This design was run with modified .lib files in place of the original ASAP7 PDK's. Gate delays, capacitances and power were changed (see the excerpt below), so these are not the results of the original ASAP7. The PDK's .lef, .gds and wire RC files are unchanged.

===== src/rtl/hawkes_thinning_ctrl_if.sv =====
// Handshake and data bundle between hawkes_thinning_ctrl, event_generator,
// the intensity unit and the timestamp consumer.
interface hawkes_thinning_ctrl_if #(
    parameter int unsigned T_WIDTH = 16
);
    logic               run;
    logic [T_WIDTH-1:0] horizon;
    logic [7:0]         D1;
    logic [7:0]         D2;
    logic               eg_start;
    logic [8:0]         eg_s;
    logic               eg_s_done;
    logic               eg_accept;
    logic               accept_pulse;
    logic [T_WIDTH-1:0] ev_time;
    logic               ev_valid;
    logic               ev_ready;
    logic [7:0]         ev_count;
    logic               busy;
    logic               finished;
    logic               wd_err;

    modport master (
        input  run, horizon, eg_s, eg_s_done, eg_accept, ev_ready,
        output D1, D2, eg_start, accept_pulse, ev_time, ev_valid, ev_count,
               busy, finished, wd_err
    );

    modport slave (
        output run, horizon, eg_s, eg_s_done, eg_accept, ev_ready,
        input  D1, D2, eg_start, accept_pulse, ev_time, ev_valid, ev_count,
               busy, finished, wd_err
    );
endinterface


===== src/rtl/hawkes_thinning_ctrl.sv =====
// Thinning sequencer around event_generator: uniform draws, time accumulation, event FIFO.
// Optional event_generator watchdog enabled by defining HAWKES_WATCHDOG_EN.
module hawkes_thinning_ctrl #(
    parameter int unsigned T_WIDTH    = 16,
    parameter int unsigned FIFO_DEPTH = 8,
    parameter int unsigned MAX_EVENTS = 255,
    parameter logic [15:0] LFSR_SEED  = 16'hACE1
) (
    input logic                    clk,
    input logic                    rst,
    hawkes_thinning_ctrl_if.master bus
);
    localparam int unsigned PTR_W        = (FIFO_DEPTH > 1) ? $clog2(FIFO_DEPTH) : 1;
    localparam int unsigned CNT_W        = $clog2(FIFO_DEPTH + 1);
    localparam logic [15:0] LFSR_MASK    = 16'hB400;
    localparam logic [1:0]  BLANK_CYCLES = 2'd2;

    typedef enum logic [2:0] {
        S_IDLE, S_DRAW, S_LAUNCH, S_WAIT, S_ADVANCE, S_DECIDE, S_STALL, S_DONE
    } state_t;

    state_t             state, state_next;
    logic [15:0]        lfsr, lfsr_next;
    logic [T_WIDTH-1:0] t;
    logic [8:0]         s_cap;
    logic [1:0]         blank_cnt;
    logic [7:0]         d1_q, d2_q, ev_count_q;
    logic               eg_start_q, accept_pulse_q, busy_q, finished_q, ev_valid_q;
    logic [T_WIDTH-1:0] ev_time_q;
    logic [T_WIDTH-1:0] mem [FIFO_DEPTH];
    logic [PTR_W-1:0]   wr_ptr, rd_ptr, rd_next;
    logic [CNT_W-1:0]   fifo_cnt, cnt_next;
    logic [T_WIDTH:0]   sum;
    logic [T_WIDTH-1:0] head_next;
    logic               launch, take_s, over, pop, full, accept, last, wd_fire;

    assign lfsr_next = lfsr[0] ? ((lfsr >> 1) ^ LFSR_MASK) : (lfsr >> 1);
    assign launch    = ((state == S_IDLE) || (state == S_DONE)) && bus.run;
    assign take_s    = (state == S_WAIT) && (blank_cnt == BLANK_CYCLES) && bus.eg_s_done;
    assign sum       = {1'b0, t} + (T_WIDTH + 1)'(s_cap);
    assign over      = sum > {1'b0, bus.horizon};
    assign pop       = ev_valid_q && bus.ev_ready;
    // A pop on the same edge frees the slot, so a full FIFO still accepts the push.
    assign full      = (fifo_cnt == CNT_W'(FIFO_DEPTH)) && !pop;
    assign accept    = (((state == S_DECIDE) && bus.eg_accept) || (state == S_STALL)) && !full;
    assign last      = (ev_count_q + 8'd1) == 8'(MAX_EVENTS);
    assign rd_next   = rd_ptr + PTR_W'(pop);
    assign cnt_next  = fifo_cnt + CNT_W'(accept) - CNT_W'(pop);

`ifdef HAWKES_WATCHDOG_EN
    logic [5:0] wd_cnt;
    logic       wd_err_q;

    assign wd_fire = (state == S_WAIT) && !take_s && (wd_cnt == 6'd63);

    always_ff @(posedge clk) begin
        if (rst) begin
            wd_cnt   <= '0;
            wd_err_q <= 1'b0;
        end else begin
            if (state == S_LAUNCH)    wd_cnt <= '0;
            else if (state == S_WAIT) wd_cnt <= wd_cnt + 6'd1;
            if (launch)               wd_err_q <= 1'b0;
            else if (wd_fire)         wd_err_q <= 1'b1;
        end
    end

    assign bus.wd_err = wd_err_q;
`else
    assign wd_fire    = 1'b0;
    assign bus.wd_err = 1'b0;
`endif

    // Next state of the sequencer.
    always_comb begin
        state_next = state;
        unique case (state)
            S_IDLE, S_DONE: if (bus.run) state_next = S_DRAW;
            S_DRAW:         state_next = S_LAUNCH;
            S_LAUNCH:       state_next = S_WAIT;
            S_WAIT: begin
                if (take_s)       state_next = S_ADVANCE;
                else if (wd_fire) state_next = S_DONE;
            end
            S_ADVANCE:      state_next = over ? S_DONE : S_DECIDE;
            S_DECIDE: begin
                if (!bus.eg_accept) state_next = S_DRAW;
                else if (full)      state_next = S_STALL;
                else                state_next = last ? S_DONE : S_DRAW;
            end
            S_STALL:        if (!full) state_next = last ? S_DONE : S_DRAW;
            default:        state_next = S_IDLE;
        endcase
    end

    // FIFO head after this edge's push/pop, shown fall-through; zero when empty.
    always_comb begin
        head_next = mem[rd_next];
        if (accept && (rd_next == wr_ptr)) head_next = t;
        if (cnt_next == '0)                head_next = '0;
    end

    always_ff @(posedge clk) begin
        if (accept) mem[wr_ptr] <= t;
    end

    always_ff @(posedge clk) begin
        if (rst) begin
            state          <= S_IDLE;
            lfsr           <= LFSR_SEED;
            t              <= '0;
            s_cap          <= '0;
            blank_cnt      <= '0;
            d1_q           <= '0;
            d2_q           <= '0;
            eg_start_q     <= 1'b0;
            accept_pulse_q <= 1'b0;
            ev_count_q     <= '0;
            busy_q         <= 1'b0;
            finished_q     <= 1'b0;
            wr_ptr         <= '0;
            rd_ptr         <= '0;
            fifo_cnt       <= '0;
            ev_time_q      <= '0;
            ev_valid_q     <= 1'b0;
        end else begin
            state          <= state_next;
            busy_q         <= !((state_next == S_IDLE) || (state_next == S_DONE));
            finished_q     <= (state_next == S_DONE);
            eg_start_q     <= (state == S_DRAW);
            accept_pulse_q <= accept;

            if (state == S_DRAW) begin
                d1_q <= (lfsr[15:8] == 8'h00) ? 8'h01 : lfsr[15:8];
                d2_q <= lfsr[7:0];
                lfsr <= lfsr_next;
            end

            if (state == S_LAUNCH)
                blank_cnt <= '0;
            else if ((state == S_WAIT) && (blank_cnt != BLANK_CYCLES))
                blank_cnt <= blank_cnt + 2'd1;

            if (take_s) s_cap <= bus.eg_s;

            if (launch) begin
                t          <= '0;
                ev_count_q <= '0;
                wr_ptr     <= '0;
                rd_ptr     <= '0;
                fifo_cnt   <= '0;
                ev_time_q  <= '0;
                ev_valid_q <= 1'b0;
            end else begin
                if ((state == S_ADVANCE) && !over) t <= sum[T_WIDTH-1:0];
                if (accept) begin
                    ev_count_q <= ev_count_q + 8'd1;
                    wr_ptr     <= wr_ptr + PTR_W'(1);
                end
                rd_ptr     <= rd_next;
                fifo_cnt   <= cnt_next;
                ev_time_q  <= head_next;
                ev_valid_q <= (cnt_next != '0);
            end
        end
    end

    assign bus.D1           = d1_q;
    assign bus.D2           = d2_q;
    assign bus.eg_start     = eg_start_q;
    assign bus.accept_pulse = accept_pulse_q;
    assign bus.ev_time      = ev_time_q;
    assign bus.ev_valid     = ev_valid_q;
    assign bus.ev_count     = ev_count_q;
    assign bus.busy         = busy_q;
    assign bus.finished     = finished_q;
endmodule


===== src/flat_wrapper.sv =====
// flat-port wrapper written by rule: the top's interface ports become plain ports
module hawkes_thinning_ctrl_flat 
#(
    parameter int unsigned T_WIDTH    = 16,
    parameter int unsigned FIFO_DEPTH = 8,
    parameter int unsigned MAX_EVENTS = 255,
    parameter logic [15:0] LFSR_SEED  = 16'hACE1
)
  (clk, rst, bus_run, bus_horizon, bus_eg_s, bus_eg_s_done, bus_eg_accept, bus_ev_ready, bus_D1, bus_D2, bus_eg_start, bus_accept_pulse, bus_ev_time, bus_ev_valid, bus_ev_count, bus_busy, bus_finished, bus_wd_err);
  hawkes_thinning_ctrl_if #(.T_WIDTH(T_WIDTH)) bus_i ();
  input logic clk;
  input logic rst;
  input wire logic [$bits(bus_i.run)-1:0] bus_run;
  input wire logic [$bits(bus_i.horizon)-1:0] bus_horizon;
  input wire logic [$bits(bus_i.eg_s)-1:0] bus_eg_s;
  input wire logic [$bits(bus_i.eg_s_done)-1:0] bus_eg_s_done;
  input wire logic [$bits(bus_i.eg_accept)-1:0] bus_eg_accept;
  input wire logic [$bits(bus_i.ev_ready)-1:0] bus_ev_ready;
  output wire logic [$bits(bus_i.D1)-1:0] bus_D1;
  output wire logic [$bits(bus_i.D2)-1:0] bus_D2;
  output wire logic [$bits(bus_i.eg_start)-1:0] bus_eg_start;
  output wire logic [$bits(bus_i.accept_pulse)-1:0] bus_accept_pulse;
  output wire logic [$bits(bus_i.ev_time)-1:0] bus_ev_time;
  output wire logic [$bits(bus_i.ev_valid)-1:0] bus_ev_valid;
  output wire logic [$bits(bus_i.ev_count)-1:0] bus_ev_count;
  output wire logic [$bits(bus_i.busy)-1:0] bus_busy;
  output wire logic [$bits(bus_i.finished)-1:0] bus_finished;
  output wire logic [$bits(bus_i.wd_err)-1:0] bus_wd_err;
  assign bus_i.run = bus_run;
  assign bus_i.horizon = bus_horizon;
  assign bus_i.eg_s = bus_eg_s;
  assign bus_i.eg_s_done = bus_eg_s_done;
  assign bus_i.eg_accept = bus_eg_accept;
  assign bus_i.ev_ready = bus_ev_ready;
  assign bus_D1 = bus_i.D1;
  assign bus_D2 = bus_i.D2;
  assign bus_eg_start = bus_i.eg_start;
  assign bus_accept_pulse = bus_i.accept_pulse;
  assign bus_ev_time = bus_i.ev_time;
  assign bus_ev_valid = bus_i.ev_valid;
  assign bus_ev_count = bus_i.ev_count;
  assign bus_busy = bus_i.busy;
  assign bus_finished = bus_i.finished;
  assign bus_wd_err = bus_i.wd_err;
  hawkes_thinning_ctrl #(.T_WIDTH(T_WIDTH), .FIFO_DEPTH(FIFO_DEPTH), .MAX_EVENTS(MAX_EVENTS), .LFSR_SEED(LFSR_SEED)) u_core (.clk(clk), .rst(rst), .bus(bus_i));
endmodule

===== config.mk =====
export PLATFORM = asap7
export DESIGN_NAME = hawkes_thinning_ctrl_flat
export DESIGN_NICKNAME = d
export VERILOG_FILES = /design/src/rtl/hawkes_thinning_ctrl_if.sv /design/src/rtl/hawkes_thinning_ctrl.sv /design/src/flat_wrapper.sv
export SDC_FILE = /design/constraint.sdc
export NUM_CORES = 1
export LEC_CHECK = 0
export BC_NLDM_LIB_FILES = /design/modified/asap7sc7p5t_AO_RVT_FF_nldm_211120.lib /design/modified/asap7sc7p5t_INVBUF_RVT_FF_nldm_220122.lib /design/modified/asap7sc7p5t_OA_RVT_FF_nldm_211120.lib /design/modified/asap7sc7p5t_SIMPLE_RVT_FF_nldm_211120.lib /design/modified/asap7sc7p5t_SEQ_RVT_FF_nldm_220123.lib
export BUFFER_PORTS_ARGS = -buffer_cell BUFx4_ASAP7_75t_R
export CAP_MARGIN = 25
export CORE_UTILIZATION = 30
export CORNER = BC
export CTS_CLUSTER_DIAMETER = 5
export CTS_CLUSTER_SIZE = 30
export DETAILED_ROUTE_END_ITERATION = 10
export PLACE_DENSITY = 0.47
export SLEW_MARGIN = 25
export SYNTH_ARGS = -nofsm -noshare
export SYNTH_HDL_FRONTEND = slang
export SYNTH_SLANG_ARGS = --single-unit

===== constraint.sdc =====
# times in ps, capacitances in fF
create_clock -name clk -period 670 [get_ports clk]
set_input_delay 100.5 -clock clk [delete_from_list [all_inputs] [get_ports clk]]
set_output_delay 100.5 -clock clk [all_outputs]
set_load 1 [all_outputs]

===== asap7_excerpts/config.mk =====
# Some lines of asap7/config.mk
# A value set with ?= is a default, which the design's own settings replace.
export DONT_USE_CELLS          = *x1p*_ASAP7* *xp*_ASAP7*
export DONT_USE_CELLS          += SDF* ICG*
export PLACE_DENSITY ?= 0.60
export MIN_ROUTING_LAYER       ?= M2
export MIN_CLK_ROUTING_LAYER   ?= M4
export MAX_ROUTING_LAYER       ?= M7

===== asap7_excerpts/tech.lef =====
# Some lines of asap7/lef/asap7_tech_1x_201209.lef
LAYER M1
  TYPE ROUTING ;
  DIRECTION VERTICAL ;
  PITCH 0.036 ;
  WIDTH 0.018 ;
END M1
LAYER M2
  TYPE ROUTING ;
  DIRECTION HORIZONTAL ;
  WIDTH 0.018 ;
  PITCH 0.045 0.036 ;
END M2
LAYER M3
  TYPE ROUTING ;
  DIRECTION VERTICAL ;
  PITCH 0.036 ;
  WIDTH 0.018 ;
END M3
LAYER M4
  TYPE ROUTING ;
  DIRECTION HORIZONTAL ;
  PITCH 0.048 ;
  WIDTH 0.024 ;
END M4
LAYER M5
  TYPE ROUTING ;
  DIRECTION VERTICAL ;
  PITCH 0.048 ;
  WIDTH 0.024 ;
END M5
LAYER M6
  TYPE ROUTING ;
  DIRECTION HORIZONTAL ;
  PITCH 0.064 ;
  WIDTH 0.032 ;
END M6
LAYER M7
  TYPE ROUTING ;
  DIRECTION VERTICAL ;
  PITCH 0.064 ;
  WIDTH 0.032 ;
  TYPE ROUTING ;
  DIRECTION VERTICAL ;
END M7
# Some lines of asap7/lef/asap7sc7p5t_28_R_1x_220121a.lef
SITE asap7sc7p5t
  CLASS CORE ;
  SIZE 0.054 BY 0.270 ;
END asap7sc7p5t

===== asap7_excerpts/setRC.tcl =====
# Some lines of asap7/setRC.tcl
# Resistance in kohm and capacitance in fF, per um of wire. Final timing uses extracted values instead.
set_layer_rc -layer M2 -resistance 4.62311E-02 -capacitance 1.84542E-01
set_layer_rc -layer M3 -resistance 3.63251E-02 -capacitance 1.53955E-01
set_layer_rc -layer M4 -resistance 2.03083E-02 -capacitance 1.89434E-01
set_layer_rc -layer M5 -resistance 1.93005E-02 -capacitance 1.71593E-01
set_layer_rc -layer M6 -resistance 1.18619E-02 -capacitance 1.76146E-01
set_layer_rc -layer M7 -resistance 1.25311E-02 -capacitance 1.47030E-01
set_wire_rc -signal -resistance 3.23151E-02 -capacitance 1.73323E-01
set_wire_rc -clock -resistance 5.13971E-02 -capacitance 1.44549E-01

===== asap7_excerpts/modified/cells.lib =====
/* modified .lib: these are not the original PDK's values */
/* Excerpt of the modified library that the flow read. Cells: for some kinds of gate, the type with
   the most instances after synthesis (run 1). It also covers part of the worst setup path after
   layout (run 1). Delay tables are given for some arcs of that path, cut to the rows and columns
   near its slews and loads. Further tables are examples, with their first few index points only.
   All files have the units and conditions of the first. Everything else is left out. */
/* /design/modified/asap7sc7p5t_AO_RVT_FF_nldm_211120.lib (modified) */
library (asap7sc7p5t_AO_RVT_FF_nldm_211120) {
  delay_model : table_lookup;
  capacitive_load_unit (1,ff);
  leakage_power_unit : "1pW";
  time_unit : "1ps";
  voltage_unit : "1V";
  input_threshold_pct_fall : 50;
  input_threshold_pct_rise : 50;
  nom_voltage : 0.77;
  output_threshold_pct_fall : 50;
  output_threshold_pct_rise : 50;
  slew_lower_threshold_pct_fall : 10;
  slew_lower_threshold_pct_rise : 10;
  slew_upper_threshold_pct_fall : 90;
  slew_upper_threshold_pct_rise : 90;
  lu_table_template (delay_template_7x7_x1) {
    variable_1 : input_net_transition;
    variable_2 : total_output_net_capacitance;
  }
  cell (AO21x1_ASAP7_75t_R) {
    area : 0.08748;
    leakage_power () {
      value : 123.023;
    }
    pin (Y) {
      direction : output;
      function : "(A1 * A2) + (B)";
    }
    pin (A1) {
      direction : input;
      capacitance : 0.669609;
    }
    pin (A2) {
      direction : input;
      capacitance : 0.684907;
    }
    pin (B) {
      direction : input;
      capacitance : 0.68522;
    }
  }
  cell (AOI211x1_ASAP7_75t_R) {
    area : 0.17496;
    pin (Y) {
      direction : output;
      function : "(!A1 * !B * !C) + (!A2 * !B * !C)";
      timing () {
        related_pin : "A1";
        timing_sense : negative_unate;
        timing_type : combinational;
        cell_fall (delay_template_7x7_x1) {
          index_1 ("20, 40, 80, 160");
          index_2 ("1.44, 2.88, 5.76, 11.52");
          values ( \
            "23.4191, 31.4826, 47.4482, 79.1102", \
            "27.8753, 36.78, 53.0302, 84.6435", \
            "34.9114, 44.735, 63.2377, 95.7749", \
            "45.0216, 57.3367, 78.5959, 115.564" \
          );
        }
      }
    }
    pin (A1) {
      direction : input;
      capacitance : 0.989032;
    }
    pin (A2) {
      direction : input;
      capacitance : 1.07676;
    }
    pin (B) {
      direction : input;
      capacitance : 1.05308;
    }
    pin (C) {
      direction : input;
      capacitance : 1.14445;
    }
  }
}
/* /design/modified/asap7sc7p5t_INVBUF_RVT_FF_nldm_220122.lib (modified) */
library (asap7sc7p5t_INVBUF_RVT_FF_nldm_211120) {
  lu_table_template (delay_template_7x7_x1) {
    variable_1 : input_net_transition;
    variable_2 : total_output_net_capacitance;
  }
  cell (BUFx2_ASAP7_75t_R) {
    area : 0.0729;
    leakage_power () {
      value : 74.8016;
    }
    pin (Y) {
      direction : output;
      function : "A";
    }
    pin (A) {
      direction : input;
      capacitance : 0.652057;
    }
  }
  cell (BUFx6f_ASAP7_75t_R) {
    area : 0.1458;
    pin (Y) {
      direction : output;
      function : "A";
      timing () {
        related_pin : "A";
        timing_sense : positive_unate;
        timing_type : combinational;
        cell_fall (delay_template_7x7_x1) {
          index_1 ("40, 80, 160");
          index_2 ("11.52, 23.04");
          values ( \
            "31.7825, 37.975", \
            "39.9791, 46.3882", \
            "51.3855, 58.0666" \
          );
        }
      }
    }
    pin (A) {
      direction : input;
      capacitance : 1.50647;
    }
  }
  cell (INVx1_ASAP7_75t_R) {
    area : 0.04374;
    leakage_power () {
      value : 26.4191;
    }
    pin (Y) {
      direction : output;
      function : "!A";
      timing () {
        related_pin : "A";
        timing_sense : negative_unate;
        timing_type : combinational;
        cell_rise (delay_template_7x7_x1) {
          index_1 ("5, 10");
          index_2 ("0.72, 1.44, 2.88");
          values ( \
            "7.31025, 10.0899, 15.5328", \
            "9.39056, 12.4568, 17.8752" \
          );
        }
      }
    }
    pin (A) {
      direction : input;
      capacitance : 0.676879;
    }
  }
}
/* /design/modified/asap7sc7p5t_OA_RVT_FF_nldm_211120.lib (modified) */
library (asap7sc7p5t_OA_RVT_FF_nldm_211120) {
  lu_table_template (delay_template_7x7_x1) {
    variable_1 : input_net_transition;
    variable_2 : total_output_net_capacitance;
  }
  power_lut_template (power_template_7x7_x1) {
    variable_1 : input_transition_time;
    variable_2 : total_output_net_capacitance;
  }
  cell (OA21x2_ASAP7_75t_R) {
    area : 0.10206;
    leakage_power () {
      value : 133.784;
    }
    pin (Y) {
      direction : output;
      function : "(A1 * B) + (A2 * B)";
      timing () {
        related_pin : "A1";
        timing_sense : positive_unate;
        timing_type : combinational;
        cell_fall (delay_template_7x7_x1) {
          index_1 ("20, 40, 80");
          index_2 ("2.88, 5.76, 11.52, 23.04");
          values ( \
            "38.6367, 45.5904, 57.8056, 80.9678", \
            "44.6828, 51.8559, 64.3562, 87.5838", \
            "53.892, 61.2799, 73.9903, 97.4064" \
          );
        }
      }
      internal_power () {
        related_pin : "B";
        when : "(!A1 * A2)";
        rise_power (power_template_7x7_x1) {
          index_1 ("5, 10, 20");
          index_2 ("1.44, 2.88, 5.76");
          values ( \
            "0.247632, 0.259092, 0.271862", \
            "0.240903, 0.251602, 0.265051", \
            "0.235479, 0.243135, 0.247852" \
          );
        }
      }
    }
    pin (A1) {
      direction : input;
      capacitance : 0.581256;
    }
    pin (A2) {
      direction : input;
      capacitance : 0.609581;
    }
    pin (B) {
      direction : input;
      capacitance : 0.598142;
    }
  }
}
/* /design/modified/asap7sc7p5t_SIMPLE_RVT_FF_nldm_211120.lib (modified) */
library (asap7sc7p5t_SIMPLE_RVT_FF_nldm_250407) {
  lu_table_template (delay_template_7x7) {
    variable_1 : input_net_transition;
    variable_2 : total_output_net_capacitance;
  }
  power_lut_template (power_template_7x7) {
    variable_1 : input_transition_time;
    variable_2 : total_output_net_capacitance;
  }
  cell (AND2x2_ASAP7_75t_R) {
    area : 0.08748;
    cell_leakage_power : 67.6282;
    leakage_power () {
      value : 67.6282;
    }
    pin (Y) {
      direction : output;
      function : "(A * B)";
    }
    pin (A) {
      direction : input;
      capacitance : 0.735185;
    }
    pin (B) {
      direction : input;
      capacitance : 0.750114;
    }
  }
  cell (AND4x2_ASAP7_75t_R) {
    area : 0.11664;
    pin (Y) {
      direction : output;
      function : "(A * B * C * D)";
      timing () {
        related_pin : "A";
        timing_sense : positive_unate;
        timing_type : combinational;
        cell_rise (delay_template_7x7) {
          index_1 ("20, 40");
          index_2 ("5.76, 11.52");
          values ( \
            "64.1409, 80.0125", \
            "72.8732, 88.7772" \
          );
        }
      }
    }
    pin (A) {
      direction : input;
      capacitance : 0.853902;
    }
    pin (B) {
      direction : input;
      capacitance : 0.797735;
    }
    pin (C) {
      direction : input;
      capacitance : 0.794777;
    }
    pin (D) {
      direction : input;
      capacitance : 0.817827;
    }
  }
  cell (MAJx2_ASAP7_75t_R) {
    area : 0.13122;
    cell_leakage_power : 149.593;
    leakage_power () {
      value : 149.593;
    }
    pin (Y) {
      direction : output;
      function : "(A * B) + (A * C) + (B * C)";
      timing () {
        related_pin : "A";
        timing_sense : positive_unate;
        timing_type : combinational;
        cell_rise (delay_template_7x7) {
          index_1 ("5, 10, 20");
          index_2 ("1.44, 2.88");
          values ( \
            "16.4109, 18.9499", \
            "17.8372, 20.3722", \
            "20.6586, 23.1861" \
          );
        }
      }
    }
    pin (A) {
      direction : input;
      capacitance : 0.785506;
    }
    pin (B) {
      direction : input;
      capacitance : 1.48833;
    }
    pin (C) {
      direction : input;
      capacitance : 1.2817;
    }
  }
  cell (NAND2x1_ASAP7_75t_R) {
    area : 0.08748;
    cell_leakage_power : 77.4042;
    leakage_power () {
      value : 77.4042;
    }
    pin (Y) {
      direction : output;
      function : "(!A) + (!B)";
      timing () {
        related_pin : "B";
        timing_sense : negative_unate;
        timing_type : combinational;
        cell_rise (delay_template_7x7) {
          index_1 ("20, 40");
          index_2 ("0.72, 1.44");
          values ( \
            "13.8638, 17.7192", \
            "18.395, 23.4462" \
          );
        }
      }
      internal_power () {
        related_pin : "B";
        rise_power (power_template_7x7) {
          index_1 ("5, 10, 20");
          index_2 ("0.72, 1.44, 2.88");
          values ( \
            "0.393668, 0.430406, 0.464021", \
            "0.359048, 0.390923, 0.427997", \
            "0.346809, 0.365878, 0.391459" \
          );
        }
      }
    }
    pin (A) {
      direction : input;
      capacitance : 1.2732;
    }
    pin (B) {
      direction : input;
      capacitance : 1.27505;
    }
  }
  cell (NOR2x1_ASAP7_75t_R) {
    area : 0.08748;
    cell_leakage_power : 50.4602;
    leakage_power () {
      value : 50.4602;
    }
    pin (Y) {
      direction : output;
      function : "(!A * !B)";
      timing () {
        related_pin : "A";
        timing_sense : negative_unate;
        timing_type : combinational;
        cell_rise (delay_template_7x7) {
          index_1 ("5, 10");
          index_2 ("0.72, 1.44, 2.88");
          values ( \
            "12.7678, 16.3226, 23.2753", \
            "15.0612, 18.7295, 25.7169" \
          );
        }
      }
    }
    pin (A) {
      direction : input;
      capacitance : 1.07855;
    }
    pin (B) {
      direction : input;
      capacitance : 1.09315;
    }
  }
  cell (OR3x1_ASAP7_75t_R) {
    area : 0.08748;
    cell_leakage_power : 85.1838;
    leakage_power () {
      value : 85.1838;
    }
    pin (Y) {
      direction : output;
      function : "(A) + (B) + (C)";
    }
    pin (A) {
      direction : input;
      capacitance : 0.869414;
    }
    pin (B) {
      direction : input;
      capacitance : 0.815539;
    }
    pin (C) {
      direction : input;
      capacitance : 0.859536;
    }
  }
  cell (OR4x1_ASAP7_75t_R) {
    area : 0.10206;
    pin (Y) {
      direction : output;
      function : "(A) + (B) + (C) + (D)";
      timing () {
        related_pin : "D";
        timing_sense : positive_unate;
        timing_type : combinational;
        cell_fall (delay_template_7x7) {
          index_1 ("5, 10, 20");
          index_2 ("0.72, 1.44");
          values ( \
            "37.7066, 41.9655", \
            "38.8832, 43.139", \
            "41.1123, 45.3799" \
          );
        }
      }
    }
    pin (A) {
      direction : input;
      capacitance : 0.873717;
    }
    pin (B) {
      direction : input;
      capacitance : 0.816148;
    }
    pin (C) {
      direction : input;
      capacitance : 0.814404;
    }
    pin (D) {
      direction : input;
      capacitance : 0.838489;
    }
  }
  cell (TIELOx1_ASAP7_75t_R) {
    area : 0.04374;
    cell_leakage_power : 1.93304;
    leakage_power () {
      value : 1.93304;
    }
    pin (L) {
      direction : output;
      function : "0";
    }
  }
  cell (XNOR2x2_ASAP7_75t_R) {
    area : 0.16038;
    cell_leakage_power : 138.929;
    leakage_power () {
      value : 138.929;
    }
    pin (Y) {
      direction : output;
      function : "(A * B) + (!A * !B)";
    }
    pin (A) {
      direction : input;
      capacitance : 1.23375;
    }
    pin (B) {
      direction : input;
      capacitance : 1.15635;
    }
  }
  cell (XOR2x2_ASAP7_75t_R) {
    area : 0.16038;
    pin (Y) {
      direction : output;
      function : "(A * !B) + (!A * B)";
      timing () {
        related_pin : "A";
        timing_sense : non_unate;
        timing_type : combinational;
        cell_rise (delay_template_7x7) {
          index_1 ("40, 80");
          index_2 ("2.88, 5.76");
          values ( \
            "46.2414, 52.3097", \
            "53.899, 59.9681" \
          );
        }
      }
    }
    pin (A) {
      direction : input;
      capacitance : 1.13524;
    }
    pin (B) {
      direction : input;
      capacitance : 1.23318;
    }
  }
}
/* /design/modified/asap7sc7p5t_SEQ_RVT_FF_nldm_220123.lib (modified) */
library (asap7sc7p5t_SEQ_RVT_FF_nldm_220123) {
  lu_table_template (delay_template_7x7) {
    variable_1 : input_net_transition;
    variable_2 : total_output_net_capacitance;
  }
  power_lut_template (passive_power_template_7x1) {
    variable_1 : input_transition_time;
  }
  cell (DFFHQNx1_ASAP7_75t_R) {
    area : 0.2916;
    leakage_power () {
      value : 114.53;
    }
    pin (QN) {
      direction : output;
      function : "IQN";
      timing () {
        related_pin : "CLK";
        timing_sense : non_unate;
        timing_type : rising_edge;
        cell_rise (delay_template_7x7) {
          index_1 ("5, 10, 20");
          index_2 ("5.76, 11.52");
          values ( \
            "50.6165, 66.2556", \
            "52.1451, 67.7971", \
            "54.673, 70.3109" \
          );
        }
      }
    }
    pin (CLK) {
      direction : input;
      capacitance : 0.683833;
      internal_power () {
        when : "(!D * !QN)";
        fall_power (passive_power_template_7x1) {
          index_1 ("5, 10, 20");
          values ( \
            "0.795632, 0.78921, 0.783494" \
          );
        }
      }
    }
    pin (D) {
      direction : input;
      capacitance : 0.813968;
    }
    ff (IQN,IQNN) {
      clocked_on : "CLK";
      next_state : "!D";
    }
  }
}

The following results are with the modified .lib, not the original.
Word level (Yosys, flattened, before mapping)
Memory sizes are Yosys's and may differ from the RTL's. A register that Yosys moved wholly into a read port is not among the register bits.
Cells that the tools add are included.
{"block": "totals", "register_bits": 85, "latch_bits": 0, "ramBits": 128, "rom_bits": 0, "input_bits": 31, "output_inout_bits": 46, "word_cells": 75, "mem_count": 1}
{"block": "classes", "addsub": 7, "multipliers": 0, "div_mod_pow": 0, "n_lt_le_gt_ge": 1, "n_eq_ne": 12, "n_shift": 0, "n_mux": 12, "bitwise": 1, "reduce_logical": 25}
{"name": "u_core.mem", "depth": 8, "word_bits": 16, "read_ports": 1, "rd_clocked_by_memory_dff": 1, "write_ports": 1, "line": "hawkes_thinning_ctrl.sv:30", "source": "logic [T_WIDTH-1:0] mem [FIFO_DEPTH];"}
{"op": "$pmux W3 S7", "n": 1}
{"op": "$mux W3", "n": 6}
{"op": "$add A16 B9 Y17", "n": 1}
{"op": "$gt A17 B16 Y1", "n": 1}
{"op": "$mux W16", "n": 1}
{"op": "$eq A3 B3 Y1 const B", "n": 5}
{"op": "$logic_and A1 B1 Y1", "n": 9}
{"op": "$add A8 B1 Y8 const B", "n": 1}
{"op": "$eq A8 B8 Y1 const B", "n": 1}
{"op": "$logic_not A8 Y1", "n": 1}
{"op": "$mux W8", "n": 1}
{"op": "$eq A3 B2 Y1 const B", "n": 2}
{"op": "$logic_not A3 Y1", "n": 2}
{"op": "$reduce_or A2 Y1", "n": 3}
{"op": "$add A4 B1 Y4", "n": 1}
{"op": "$eq A4 B4 Y1 const B", "n": 1}
{"op": "$logic_not A1 Y1", "n": 4}
{"op": "$logic_not A4 Y1", "n": 1}
{"op": "$not A3 Y4", "n": 1}
{"op": "$reduce_bool A4 Y1", "n": 1}
{"op": "$sub A4 B1 Y4", "n": 1}
{"op": "$add A3 B1 Y3", "n": 1}
{"op": "$add A3 B1 Y3 const B", "n": 1}
{"op": "$eq A3 B1 Y1 const B", "n": 1}
{"op": "other kinds (7)", "n": 10}

Depth between registers and ports, before layout
Gate-level depths: netlist (run 1).
{"block": "depth", "depth_word": 9, "mapped_depth": 16, "ltp_nobuf": 13}

Worst setup path after synthesis (run 1)
OpenSTA, ideal clock, no wires.
{"block": "synth_path", "path_type": "reg2reg", "start": "register u_core.t[0]", "end": "register u_core.t[1]", "arrival_time_ps": 592.9, "setup_slack_ps": 65.1, "path_stages_with_launch": 17, "path_buffers": 3, "cell_sequence": "DFFHQNx1 -> BUFx2 -> NOR2x1 -> FAx1 -> MAJx2 -> OA211x2 -> OR3x1 -> OA211x2 -> AND2x2 -> OR4x1 -> OR5x1 -> NAND2x1 -> OA21x2 -> BUFx6f -> BUFx12f -> NAND2x1 -> OA211x2"}
{"block": "synth_via", "elab_chain_cells": 4}
{"item": "from (decl)", "line": "hawkes_thinning_ctrl.sv:24", "source": "logic [T_WIDTH-1:0] t;"}
{"item": "from (signal assigned)", "line": "hawkes_thinning_ctrl.sv:155", "source": "if ((state == S_ADVANCE) && !over) t <= sum[T_WIDTH-1:0];"}
{"item": "$add A16 B9 Y17 (*)", "line": "hawkes_thinning_ctrl.sv:40", "source": "assign sum = {1'b0, t} + (T_WIDTH + 1)'(s_cap);"}
{"item": "$gt A17 B16 Y1", "line": "hawkes_thinning_ctrl.sv:41", "source": "assign over = sum > {1'b0, bus.horizon};"}
{"item": "$logic_not A1 Y1", "line": "hawkes_thinning_ctrl.sv:155"}
{"item": "$logic_and A1 B1 Y1", "line": "hawkes_thinning_ctrl.sv:155"}
Every way passes the cells marked *; elsewhere a longest branch is shown, timed or not.
A chain may end at the register's enable or synchronous reset.

Worst setup path after layout (run 1)
{"block": "layout_path", "start": "register u_core.s_cap[4]", "end": "register u_core.t[1]"}
{"block": "layout_via", "elab_chain_cells": 4}
{"item": "from (decl)", "line": "hawkes_thinning_ctrl.sv:25", "source": "logic [8:0] s_cap;"}
{"item": "from (signal assigned)", "line": "hawkes_thinning_ctrl.sv:144", "source": "if (take_s) s_cap <= bus.eg_s;"}
{"item": "$add A16 B9 Y17", "line": "hawkes_thinning_ctrl.sv:40"}
{"item": "$gt A17 B16 Y1", "line": "hawkes_thinning_ctrl.sv:41"}
{"item": "$logic_not A1 Y1", "line": "hawkes_thinning_ctrl.sv:155"}
{"item": "$logic_and A1 B1 Y1", "line": "hawkes_thinning_ctrl.sv:155"}
Every way passes these cells.

Use of the excerpt's cells after synthesis (run 1)
{"cell": "DFFHQNx1", "n": 222, "area_um2": 64.735}
{"cell": "NAND2x1", "n": 198, "area_um2": 17.321}
{"cell": "OA21x2", "n": 141, "area_um2": 14.390}
{"cell": "INVx1", "n": 117, "area_um2": 5.118}
{"cell": "AND2x2", "n": 104, "area_um2": 9.098}
{"cell": "BUFx2", "n": 95, "area_um2": 6.926}
{"cell": "AO21x1", "n": 62, "area_um2": 5.424}
{"cell": "OR3x1", "n": 47, "area_um2": 4.112}
{"cell": "NOR2x1", "n": 40, "area_um2": 3.499}
{"cell": "XNOR2x2", "n": 37, "area_um2": 5.934}
{"cell": "OR4x1", "n": 13, "area_um2": 1.327}
{"cell": "XOR2x2", "n": 11, "area_um2": 1.764}
{"cell": "AOI211x1", "n": 6, "area_um2": 1.050}
{"cell": "BUFx6f", "n": 6, "area_um2": 0.875}
{"cell": "MAJx2", "n": 5, "area_um2": 0.656}
{"cell": "AND4x2", "n": 1, "area_um2": 0.117}
{"cell": "TIELOx1", "n": 1, "area_um2": 0.044}
{"cell": "types not in the excerpt (25)", "n": 245, "area_um2": 28.708}
{"cell": "total", "n": 1351, "area_um2": 171.096}

Worst setup path after layout (run 1), arc by arc
Loads are pin plus wire capacitance. Wire resistance can move a delay away from a plain table lookup.
{"block": "layout_launch", "path_type": "reg2reg", "launch_clock_arrival_ps": 90.4}
{"cell": "DFFHQNx1", "arc": "CLK->QN", "edge_in_out": "rise->rise", "input_wire_delay_ps": 0.0, "input_transition_ps": 10.7, "fanout": 8, "output_load_fF": 9.14, "arc_delay_ps": 61.0}
{"cell": "XOR2x2", "arc": "A->Y", "edge_in_out": "rise->rise", "input_wire_delay_ps": 1.2, "input_transition_ps": 62.4, "fanout": 4, "output_load_fF": 3.90, "arc_delay_ps": 52.5}
{"cell": "AND4x2", "arc": "A->Y", "edge_in_out": "rise->rise", "input_wire_delay_ps": 0.4, "input_transition_ps": 23.5, "fanout": 5, "output_load_fF": 6.08, "arc_delay_ps": 66.3}
{"cell": "AOI211x1", "arc": "A1->Y", "edge_in_out": "rise->fall", "input_wire_delay_ps": 0.5, "input_transition_ps": 47.0, "fanout": 4, "output_load_fF": 3.87, "arc_delay_ps": 43.7}
{"cell": "OA21x2", "arc": "A1->Y", "edge_in_out": "fall->fall", "input_wire_delay_ps": 0.4, "input_transition_ps": 67.3, "fanout": 4, "output_load_fF": 3.49, "arc_delay_ps": 52.4}
{"cell": "OA211x2", "arc": "A2->Y", "edge_in_out": "fall->fall", "input_wire_delay_ps": 0.2, "input_transition_ps": 24.9, "fanout": 1, "output_load_fF": 0.97, "arc_delay_ps": 46.1}
{"cell": "OR4x1", "arc": "D->Y", "edge_in_out": "fall->fall", "input_wire_delay_ps": 0.1, "input_transition_ps": 19.4, "fanout": 1, "output_load_fF": 0.56, "arc_delay_ps": 40.0}
{"cell": "OA211x2", "arc": "C->Y", "edge_in_out": "fall->fall", "input_wire_delay_ps": 0.0, "input_transition_ps": 13.1, "fanout": 1, "output_load_fF": 0.74, "arc_delay_ps": 48.0}
{"cell": "OA211x2", "arc": "C->Y", "edge_in_out": "fall->fall", "input_wire_delay_ps": 0.1, "input_transition_ps": 15.9, "fanout": 3, "output_load_fF": 2.88, "arc_delay_ps": 56.9}
{"cell": "OA21x2", "arc": "A1->Y", "edge_in_out": "fall->fall", "input_wire_delay_ps": 0.2, "input_transition_ps": 25.3, "fanout": 9, "output_load_fF": 11.18, "arc_delay_ps": 58.0}
{"cell": "BUFx6f", "arc": "A->Y", "edge_in_out": "fall->fall", "input_wire_delay_ps": 1.6, "input_transition_ps": 57.4, "fanout": 17, "output_load_fF": 17.10, "arc_delay_ps": 37.2}
{"cell": "NAND2x1", "arc": "B->Y", "edge_in_out": "fall->rise", "input_wire_delay_ps": 3.3, "input_transition_ps": 27.8, "fanout": 1, "output_load_fF": 0.52, "arc_delay_ps": 14.4}
{"cell": "OA211x2", "arc": "B->Y", "edge_in_out": "rise->rise", "input_wire_delay_ps": 0.0, "input_transition_ps": 29.2, "fanout": 1, "output_load_fF": 0.87, "arc_delay_ps": 40.0}
{"block": "layout_path_end", "arrival_time_ps": 715.2, "required_ps": 747.3, "setup_slack_ps": 32.1}

The following results are with the modified .lib, not the original.
==> reports/metrics.csv, run 1 <==
metric,value,unit
insertion_delay,91,ps
setup_viol,0,
core_area,566,sq um
syn_avg_cell_area,0.127,sq um
drtIter0Drc,174,
arrival,715,ps
synth_top_area_share,37.8,%
routabilityCongestion,0.558,
tritoncts.num_buffers,40,
yosysTopAreaCell,DFFHQNx1,
vias,11600,
async_reset_ff_share,0,%
ys.flop_type,DFFHQNx1,
dp_hpwl,2.66,mm
cts_setup_buffers,0,
ys_top_cells_by_area,"DFFHQNx1 38%, NAND2x1 10%, OA21x2 8.4%, OA211x2 6.2%, AND2x2 5.3%",
start_util,30.2,%
core.rowCount,88,
slew_violations,0,
drv_cap,0,
dr.pass1.iters,3,
ys_types,42,
yosysMostFrequentCell,DFFHQNx1,
fmax,1570,MHz
die-height,25.9,microns
ctsResizeCount,0,
worstPathRequired,747,ps
dieWidth,25.9,microns
fin_worst_skew,8.14,ps
power_leakage,137,nW
cts_max_level,2,
diodes,0,
power_density,9540,nW/um^2
slew-limit-headroom,41.7,%
gr-usage-all-layers,7.06,%
wl,3.94,mm
viasPerCell,7.28,
ys_warn_count,1,
path_clk_slew,11,ps
status,"complete, no violations",
hold_class,flip-flop to flip-flop,
root_buffer,BUFx8,
fin_nets,1428,
crit_type,flip-flop to flip-flop,
cts.sinks,222,
die-area,670,sq um
stdcell_area,194,sq um
grt-ovfl-total,0,
post-route-drc-count,0,
grt_pass1_vias,10500,
syn_nets,1384,
ys_ff_latch,222,
finalSetupTns,0,ps
ys_seq_area_share,37.8,%
synth_common_cells,"222 x DFFHQNx1, 198 x NAND2x1, 141 x OA21x2",
cts_tree,done,
peakVddDrop,2.81,mV
postRouteAntennaNets,0,
end_kind,flip-flop,
drt-wirelength-per-cell,2.47,microns
startpoint_type,flip-flop,
area_growth,13.6,%
total_power,0.00185,W
syn-cell-area,171,sq um
period_share,95.2,%
rsz0062_at_grt,false,
hold_violations,0,
portBuffers,75,
drive_gt1_share,41.7,%
worst_slew_pin_slew,187,ps
clockBufferDepth,3,
post-route-min-period,638,ps
grt_max_degree,34,
ioPinCount,77,
grt_pass1_wl,5.97,mm
syn_inst,1351,
crit_fanout,17,
placed_area,179,sq um
cts_hold_buffers,0,
[final timing paths]
check | from | end | slack (ps) | cells after the start
worst max register to register | u_core.s_cap[4] | u_core.t[1] | 32 | 12
worst max-delay path | u_core.s_cap[4] | u_core.t[1] | 32 | 12
worst min register to register | u_core.mem[6][9] | u_core.mem[6][9] | 41 | 1
worst min-delay path | u_core.mem[6][9] | u_core.mem[6][9] | 41 | 1
[cell usage in the layout, fill, tap and decap left out, types with 13 or more instances in the layout]
cell type / n
NOR2x1: 40
DFFHQNx1: 222
INVx1: 122
OR4x1: 13
AND3x1: 35
OR3x1: 47
BUFx3: 27
AOI21x1: 37
XNOR2x2: 37
AO21x1: 62
OAI21x1: 13
BUFx16f: 36
OR2x2: 15
OA211x2: 91
OA21x2: 141
BUFx4: 75
AND2x2: 104
NAND2x1: 198
[flip-flops by register name, summed over array words and instances, names as in the netlist]
| signal | count |
|---|---|
| u_core.mem | 128 |
| u_core.bus.ev_time | 16 |
| u_core.t | 16 |
| u_core.lfsr | 12 |
| u_core.s_cap | 9 |
| u_core.bus.D2 | 8 |
| u_core.bus.ev_count | 8 |
| u_core.bus.D1 | 5 |
| u_core.fifo_cnt | 4 |
| u_core.rd_ptr | 3 |
| u_core.state | 3 |
| u_core.wr_ptr | 3 |
| u_core.blank_cnt | 2 |
| u_core.bus.accept_pulse | 1 |
| u_core.bus.busy | 1 |
| u_core.bus.eg_start | 1 |
| u_core.bus.ev_valid | 1 |
| u_core.bus.finished | 1 |
[kinds of logic (layout without fill, tap and decap cells)]
| group | count (synthesis) | count (layout) | share of synthesized area [%] |
|---|---|---|---|
| AO/OA/AOI/OAI | 374 | 374 | 24.2 |
| XOR/XNOR | 48 | 48 | 4.50 |
| adder cells (fa/ha/maj) | 7 | 7 | 0.622 |
| buffers and inverters | 224 | 295 | 7.99 |
| flip-flops | 222 | 222 | 37.8 |
| other | 1 | 1 | 0.0256 |
| AND/OR/NAND/NOR | 475 | 475 | 24.8 |
[critical path, cell delays in order (launching register included)]
cell and delay [ps]:
DFFHQNx1 61, XOR2x2 52, AND4x2 66, AOI211x1 44, OA21x2 52, OA211x2 46, OR4x1 40, OA211x2 48
OA211x2 57, OA21x2 58, BUFx6f 37, NAND2x1 14, OA211x2 40
[layer usage]
metal	up-vias	GRT usage [%]	wire [microns]
M1	4593	-	-
M2	6519	17.9	1820
M3	418	13.2	1780
M4	105	1.91	243
M5	0	1.46	98
M6	0	0	0
M7	-	0	0
[per-stage QoR]
stage	hold slack, ps	util [%]	worst slack, ps	instances
floorplan	39.3	-	65.1	1351
CTS	40.4	34.3	33.4	1598
global placement	40.2	31.5	42.1	1527
finish	40.8	34.3	32.1	1598
global route	42.2	34.3	14.7	1598
detailed placement	40.6	31.6	37.8	1529
[power breakdown]
part | internal, W | total, W | switching (W)
clock network | 0.000624 | 0.000960 | 0.000336
logic | 0.000139 | 0.000269 | 0.000130
registers | 0.000607 | 0.000626 | 0.0000181
total | 0.00137 | 0.00185 | 0.000484
[layout make-up]
| class | count | area [sq um] |
|---|---|---|
| clock buffers | 41 | 12.4 |
| repair buffers | 109 | 11.0 |
| tie cells | 1 | 0.0437 |
| clock inverters | 28 | 3.19 |
| multi-input cells | 904 | 92.7 |
| inverters | 117 | 5.12 |
| well taps | 176 | 5.13 |
| flip-flops and latches | 222 | 64.7 |
| fillers | 2611 | 371 |
Power figures use the tool's default switching activity.
==> run 2, diff against run 1 <==
--- a/config.mk
+++ b/config.mk
@@ -6,7 +6,7 @@
 export NUM_CORES = 1
 export LEC_CHECK = 0
 export BC_NLDM_LIB_FILES = /design/modified/asap7sc7p5t_AO_RVT_FF_nldm_211120.lib /design/modified/asap7sc7p5t_INVBUF_RVT_FF_nldm_220122.lib /design/modified/asap7sc7p5t_OA_RVT_FF_nldm_211120.lib /design/modified/asap7sc7p5t_SIMPLE_RVT_FF_nldm_211120.lib /design/modified/asap7sc7p5t_SEQ_RVT_FF_nldm_220123.lib
-export BUFFER_PORTS_ARGS = -buffer_cell BUFx4_ASAP7_75t_R
+export BUFFER_PORTS_ARGS = -buffer_cell BUFx2_ASAP7_75t_R
 export CAP_MARGIN = 25
 export CORE_UTILIZATION = 30
 export CORNER = BC
The following results are with the modified .lib, not the original.
==> run 2 against run 1 <==
  * Sequential power is essentially flat
  * Flip-flop and latch count is the same
  * Core utilization is essentially flat
  * Combinational power shrank 8.2%
  * Count of clock-buffer cells in the layout grew 1
  * Cell count grew 0.44%
  * Highest routed layer unchanged
  * Critical path type unchanged
==> reports/metrics.csv, run 2 (synthesized netlist as in run 1, its figures left out) <==
metric,value,unit,change
status,"complete, no violations",,
hold_class,flip-flop to flip-flop,,
ioPinCount,77,,unchanged
cts_setup_buffers,0,,unchanged
reg2reg_to,u_core.t[14],,
dr.pass1.iters,3,,unchanged
portBuffers,75,,unchanged
regMostFlops,u_core.mem,,
start_util,30.2,%,unchanged
worstPathRequired,746,ps,about the same
crit_path_frequent_cell,OA211x2,,
min_to,u_core.mem[4][0],,
fin_nets,1430,,+0.14%
die-height,25.9,microns,unchanged
core.rowCount,88,,unchanged
drtIter0Drc,184,,+5.7%
slew_violations,0,,unchanged
final_cell_mix,"222 x DFFHQNx1, 198 x NAND2x1, 141 x OA21x2",,
crit_type,flip-flop to flip-flop,,
worst_slew_pin_slew,190,ps,+3.11 ps
cp_top_family,compound AO/OA/AOI/OAI gates,,
pre_cts_ws,37.1,ps,-0.739 ps
cts_max_level,2,,unchanged
largest_reg_flops,128,,unchanged
grt_max_degree,34,,unchanged
ctsResizeCount,0,,unchanged
postRouteAntennaNets,0,,unchanged
reg2reg_depth,12,,unchanged
hold_depth,1,,unchanged
wl,3.92,mm,-0.66%
final_common_cell,DFFHQNx1,,
post-route-drc-count,0,,unchanged
grt_pass1_vias,10600,,+0.94%
worst_r2r_startpoint,u_core.t[3],,
root_buffer,BUFx8,,
insertion_delay,96,ps,+6 ps
cts.sinks,222,,unchanged
finalSetupTns,0,ps,unchanged
grt_pass1_wl,5.97,mm,+0.12%
arrival,722,ps,+7 ps
peakVddDrop,2.74,mV,-2.3%
die-area,670,sq um,unchanged
crit_fanout,17,,unchanged
gr-usage-all-layers,7.06,%,about the same
cp_cell_sequence,XOR2x2 > AND4x2 > AOI211x1 > OA21x2 > OA211x2 > OR4x1 > OA211x2 > OA211x2 > OA21x2 > BUFx6f > OR3x1 > NAND2x1,,
drv_cap,0,,unchanged
end_kind,flip-flop,,
drt-wirelength-per-cell,2.44,microns,-1.1%
slew-limit-headroom,40.7,%,-0.97 points
setup_viol,0,,unchanged
fmax,1550,MHz,-1.2%
core_area,566,sq um,unchanged
max_stage_delay,66,ps,about the same
tritoncts.num_buffers,42,,+5.0%
hold_violations,0,,unchanged
min-delay-start,u_core.mem[4][0],,
critPathBufInv,1,,unchanged
slowest_stage,AND4x2,,
diodes,0,,unchanged
hold_slack,40.7,ps,-0.0294 ps
dp_hpwl,2.61,mm,-2.0%
routabilityCongestion,0.557,,-0.25%
power_leakage,136,nW,-0.78%
layout_setup_ws,24.1,ps,-8.04 ps
power_density,9860,nW/um^2,+3.4%
rsz0062_at_grt,false,,
grt-ovfl-total,0,,unchanged
startpoint_type,flip-flop,,
drive_gt1_share,41.9,%,+0.22 points
area_growth,13.6,%,about the same
cts_hold_buffers,0,,unchanged
post-route-min-period,646,ps,+8.04 ps
timing.reg2reg.setup_slack,24,ps,-8 ps
clockBufferDepth,3,,unchanged
period_share,96.4,%,+1.2 points
fin_worst_skew,10.9,ps,+2.78 ps
viasPerCell,7.28,,about the same
dieWidth,25.9,microns,unchanged
cts_tree,done,,
path_clk_slew,12,ps,about the same
vias,11700,,+0.43%
-- run 2: power breakdown --
| part | switching (W) | internal (W) | total [W] | leakage (nW) |
|---|---|---|---|---|
| clock | 0.000375 | 0.000669 | 0.00104 | 13.1 |
| combinational | 0.000129 | 0.000118 | 0.000247 | 98.5 |
| sequential | 0.0000181 | 0.000607 | 0.000625 | 24.1 |
-- run 2: worst max path at each step --
stage | startpoint | end | cells after the start
global placement | u_core.t[3] | u_core.t[14] | 12
finish | u_core.t[3] | u_core.t[14] | 12
CTS | u_core.t[3] | u_core.t[14] | 12
global route | u_core.t[3] | u_core.t[14] | 12
detailed placement | u_core.t[3] | u_core.t[1] | 12
floorplan | u_core.t[0] | u_core.t[1] | 16
-- run 2: routing by layer --
| layer | GRT usage, % | wire length [microns] |
|---|---|---|
| M5 | 1.46 | 95 |
| M6 | 0 | 0 |
| M3 | 13.3 | 1780 |
| M4 | 1.96 | 252 |
| M2 | 17.7 | 1790 |
| M7 | 0 | 0 |
-- run 2: area by class of cell --
class                           count  area [sq um]
Timing Repair Buffer              109          8.79
Tap cell                          176          5.13
Sequential cell                   222          64.7
Clock inverter                     34          5.10
Fill cell                        2662           371
Clock buffer                       42          12.7
Inverter                          117          5.12
Multi-Input combinational cell    904          92.7
Tie cell                            1        0.0437
-- run 2: worst register-to-register path: stages, from the launching register on --
cell	delay [ps]
DFFHQNx1	63
XOR2x2	55
AND4x2	66
AOI211x1	44
OA21x2	53
OA211x2	46
OR4x1	40
OA211x2	49
OA211x2	57
OA21x2	58
BUFx6f	37
OR3x1	41
NAND2x1	17
-- run 2: stage by stage --
step | utilization, % | total power [W] | instance area, sq um | cells
final | 34.3 | 0.00192 | 194 | 1605
after global routing | 34.3 | 0.00197 | 194 | 1605
after CTS | 34.3 | 0.00193 | 194 | 1605
after detailed placement | 31.2 | 0.000894 | 176 | 1529
after global placement | 31.1 | 0.000894 | 176 | 1527
after floorplan | - | 0.000832 | 171 | 1351
==> run 3, diff against run 2 <==
--- a/config.mk
+++ b/config.mk
@@ -8,12 +8,14 @@
 export BC_NLDM_LIB_FILES = /design/modified/asap7sc7p5t_AO_RVT_FF_nldm_211120.lib /design/modified/asap7sc7p5t_INVBUF_RVT_FF_nldm_220122.lib /design/modified/asap7sc7p5t_OA_RVT_FF_nldm_211120.lib /design/modified/asap7sc7p5t_SIMPLE_RVT_FF_nldm_211120.lib /design/modified/asap7sc7p5t_SEQ_RVT_FF_nldm_220123.lib
 export BUFFER_PORTS_ARGS = -buffer_cell BUFx2_ASAP7_75t_R
 export CAP_MARGIN = 25
-export CORE_UTILIZATION = 30
+export CORE_ASPECT_RATIO = 1.1
+export CORE_UTILIZATION = 45
 export CORNER = BC
 export CTS_CLUSTER_DIAMETER = 5
 export CTS_CLUSTER_SIZE = 30
 export DETAILED_ROUTE_END_ITERATION = 10
-export PLACE_DENSITY = 0.47
+export GPL_TIMING_DRIVEN = 0
+export PLACE_DENSITY = 0.64
 export SLEW_MARGIN = 25
 export SYNTH_ARGS = -nofsm -noshare
 export SYNTH_HDL_FRONTEND = slang
The following results are with the modified .lib, not the original.
==> run 3 against run 2 <==
  * Via count up 1.4%
  * Design area down 2.0%
  * Global-route usage rose by 2.5 points
  * Combinational power up 2%
  * Maximum frequency decreased by 0.55%
  * Worst setup slack got worse by 3.6 ps
  * Core utilization up 16 points
  * Flip-flop and latch count unchanged
  * Hold slack worse by 11 ps
  * Sequential share of layout area increased by 0.68 points
==> reports/metrics.csv, run 3 (synthesized netlist as in run 1, its figures left out) <==
metric,value,unit,change
status,"complete, no violations",,
portBuffers,75,,unchanged
startpoint_type,flip-flop,,
vias,11900,,+1.4%
worstPathRequired,748,ps,+2 ps
core_area,375,sq um,-34%
final_common_cell,DFFHQNx1,,
postRouteAntennaNets,0,,unchanged
setup_viol,0,,unchanged
slew_violations,0,,unchanged
diodes,0,,unchanged
viasPerCell,7.24,,-0.54%
period_share,96.9,%,+0.54 points
power_leakage,133,nW,-1.7%
hold_slack,29.7,ps,-11.1 ps
critPathBufInv,3,,+2
cts.sinks,222,,unchanged
cp.depth,16,,+4
crit_type,flip-flop to flip-flop,,
rsz0062_at_grt,false,,
arrival,727,ps,+5 ps
fin_worst_skew,7.90,ps,-3.01 ps
final_cell_mix,"222 x DFFHQNx1, 198 x NAND2x1, 170 x BUFx2",,
gr-usage-all-layers,9.54,%,+2.5 points
fin_nets,1495,,+4.5%
grt-ovfl-total,0,,unchanged
drv_cap,0,,unchanged
cp_cell_sequence,BUFx2 > NOR2x1 > FAx1 > MAJx2 > OA211x2 > OR3x1 > OA211x2 > AND2x2 > OR4x1 > OR2x2 > OA211x2 > OA21x2 > BUFx6f > BUFx12f > NAND2x2 > AND3x2,,
final_util,50.8,%,+16 points
reg2reg_depth,16,,+4
dp_hpwl,2.79,mm,+6.9%
cts_max_level,2,,unchanged
hold_depth,2,,+1
grt_pass1_wl,5.66,mm,-5.3%
power_density,7480,nW/um^2,-24%
root_buffer,BUFx4,,
post-route-drc-count,0,,unchanged
start_util,45.6,%,+15 points
drive_gt1_share,44.4,%,+2.5 points
insertion_delay,92,ps,-4 ps
crit_path_frequent_cell,OA211x2,,
cp_top_family,simple AND/OR/NAND/NOR gates,,
critPathLaunch,u_core.t[0],,
largest_reg_flops,128,,unchanged
clockBufferDepth,3,,unchanged
min-delay-start,rst,,
slew-limit-headroom,65.4,%,+25 points
grt_pass1_vias,10700,,+0.52%
hold_class,primary input to flip-flop,,
fmax,1540,MHz,-0.55%
finalSetupTns,0,ps,unchanged
wl,3.72,mm,-5.0%
ioPinCount,77,,unchanged
core.rowCount,75,,-15%
dieWidth,20.6,microns,-20%
drtIter0Drc,262,,+42%
area.sequential,64.7,sq um,unchanged
drt-wirelength-per-cell,2.27,microns,-6.8%
multiInputGateArea,92.6,sq um,about the same
slowest_stage,OA211x2,,
crit_fanout,10,,-7
die-height,22.5,microns,-13%
fill_cells,2040,,-23%
area_growth,11.3,%,
regMostFlops,u_core.mem,,
end_kind,flip-flop,,
grt_max_degree,14,,-59%
post-route-min-period,650,ps,+3.60 ps
worst_r2r_startpoint,u_core.t[0],,
hold_violations,0,,unchanged
routabilityCongestion,0.578,,+3.8%
dr.pass1.iters,4,,+1
cts_tree,done,,
max_stage_delay,60,ps,-6 ps
peakVddDrop,1.88,mV,-31%
tritoncts.num_buffers,34,,-19%
worst_slew_pin_slew,111,ps,-79.0 ps
die-area,462,sq um,-31%
path_clk_slew,17,ps,+5 ps
-- run 3: cell count changes in the layout (fill, tap and decap cells not counted), moves of 2 or more --
cell,previous run,this run
INVx5,5,3
BUFx4,0,5
BUFx8,5,30
BUFx3,28,3
INVx3,7,5
BUFx4f,0,2
BUFx16f,37,0
BUFx2,75,170
INVx1,123,119
-- run 3: layer usage --
layer | track usage, % | routed length [microns] | vias to the layer above
M4 | 2.05 | 264 | 99
M3 | 18.6 | 1720 | 536
M6 | 0 | 0 | 0
M1 | - | - | 4725
M7 | 0 | 0 | -
M2 | 23.2 | 1580 | 6494
M5 | 2.81 | 157 | 0
-- run 3: final timing paths --
path / endpoint / slack [ps]
max: u_core.t[12] / 20
min: u_core.state[1] / 30
max reg2reg: u_core.t[12] / 20
min reg2reg: u_core.mem[5][9] / 40
-- run 3: worst register-to-register path: stages, from the launching register on --
cell      delay (ps)
DFFHQNx1          51
BUFx2             44
NOR2x1            33
FAx1              30
MAJx2             28
OA211x2           49
OR3x1             37
OA211x2           60
AND2x2            40
OR4x1             46
OR2x2             30
OA211x2           47
OA21x2            40
BUFx6f            23
BUFx12f           23
NAND2x2           16
AND3x2            41
-- run 3: what timing repair did --
action / in CTS / in global routing
endpoints found under the setup margin: 0 / 8
setup buffers: 0 / 0
resized for setup: 0 / 1
hold buffers: 0 / 0
-- run 3: where the power goes --
group	switching, W	internal, W	total, W
logic	0.000129	0.000122	0.000251
clock network	0.000271	0.000283	0.000553
registers	0.0000165	0.000604	0.000620
-- run 3: final cells by class --
type,count,share of cell area [%]
plain buffers,107,4.49
tie cells,1,0.0230
repair buffers,75,2.87
clock inverters,26,1.97
clock buffers,35,3.02
multi-input cells,904,48.6
flip-flops and latches,222,34.0
inverters,117,2.69
well taps,150,2.30
-- run 3: per-stage QoR --
stage               cell area (sq um)  setup slack (ps)  total power (W)  cells
finish                            190              20.5          0.00142   1637
floorplan                         171              65.1         0.000832   1351
global route                      190              4.36          0.00146   1637
detailed placement                181              11.0         0.000893   1576
global placement                  181              12.0         0.000893   1576
CTS                               190              15.2          0.00143   1637
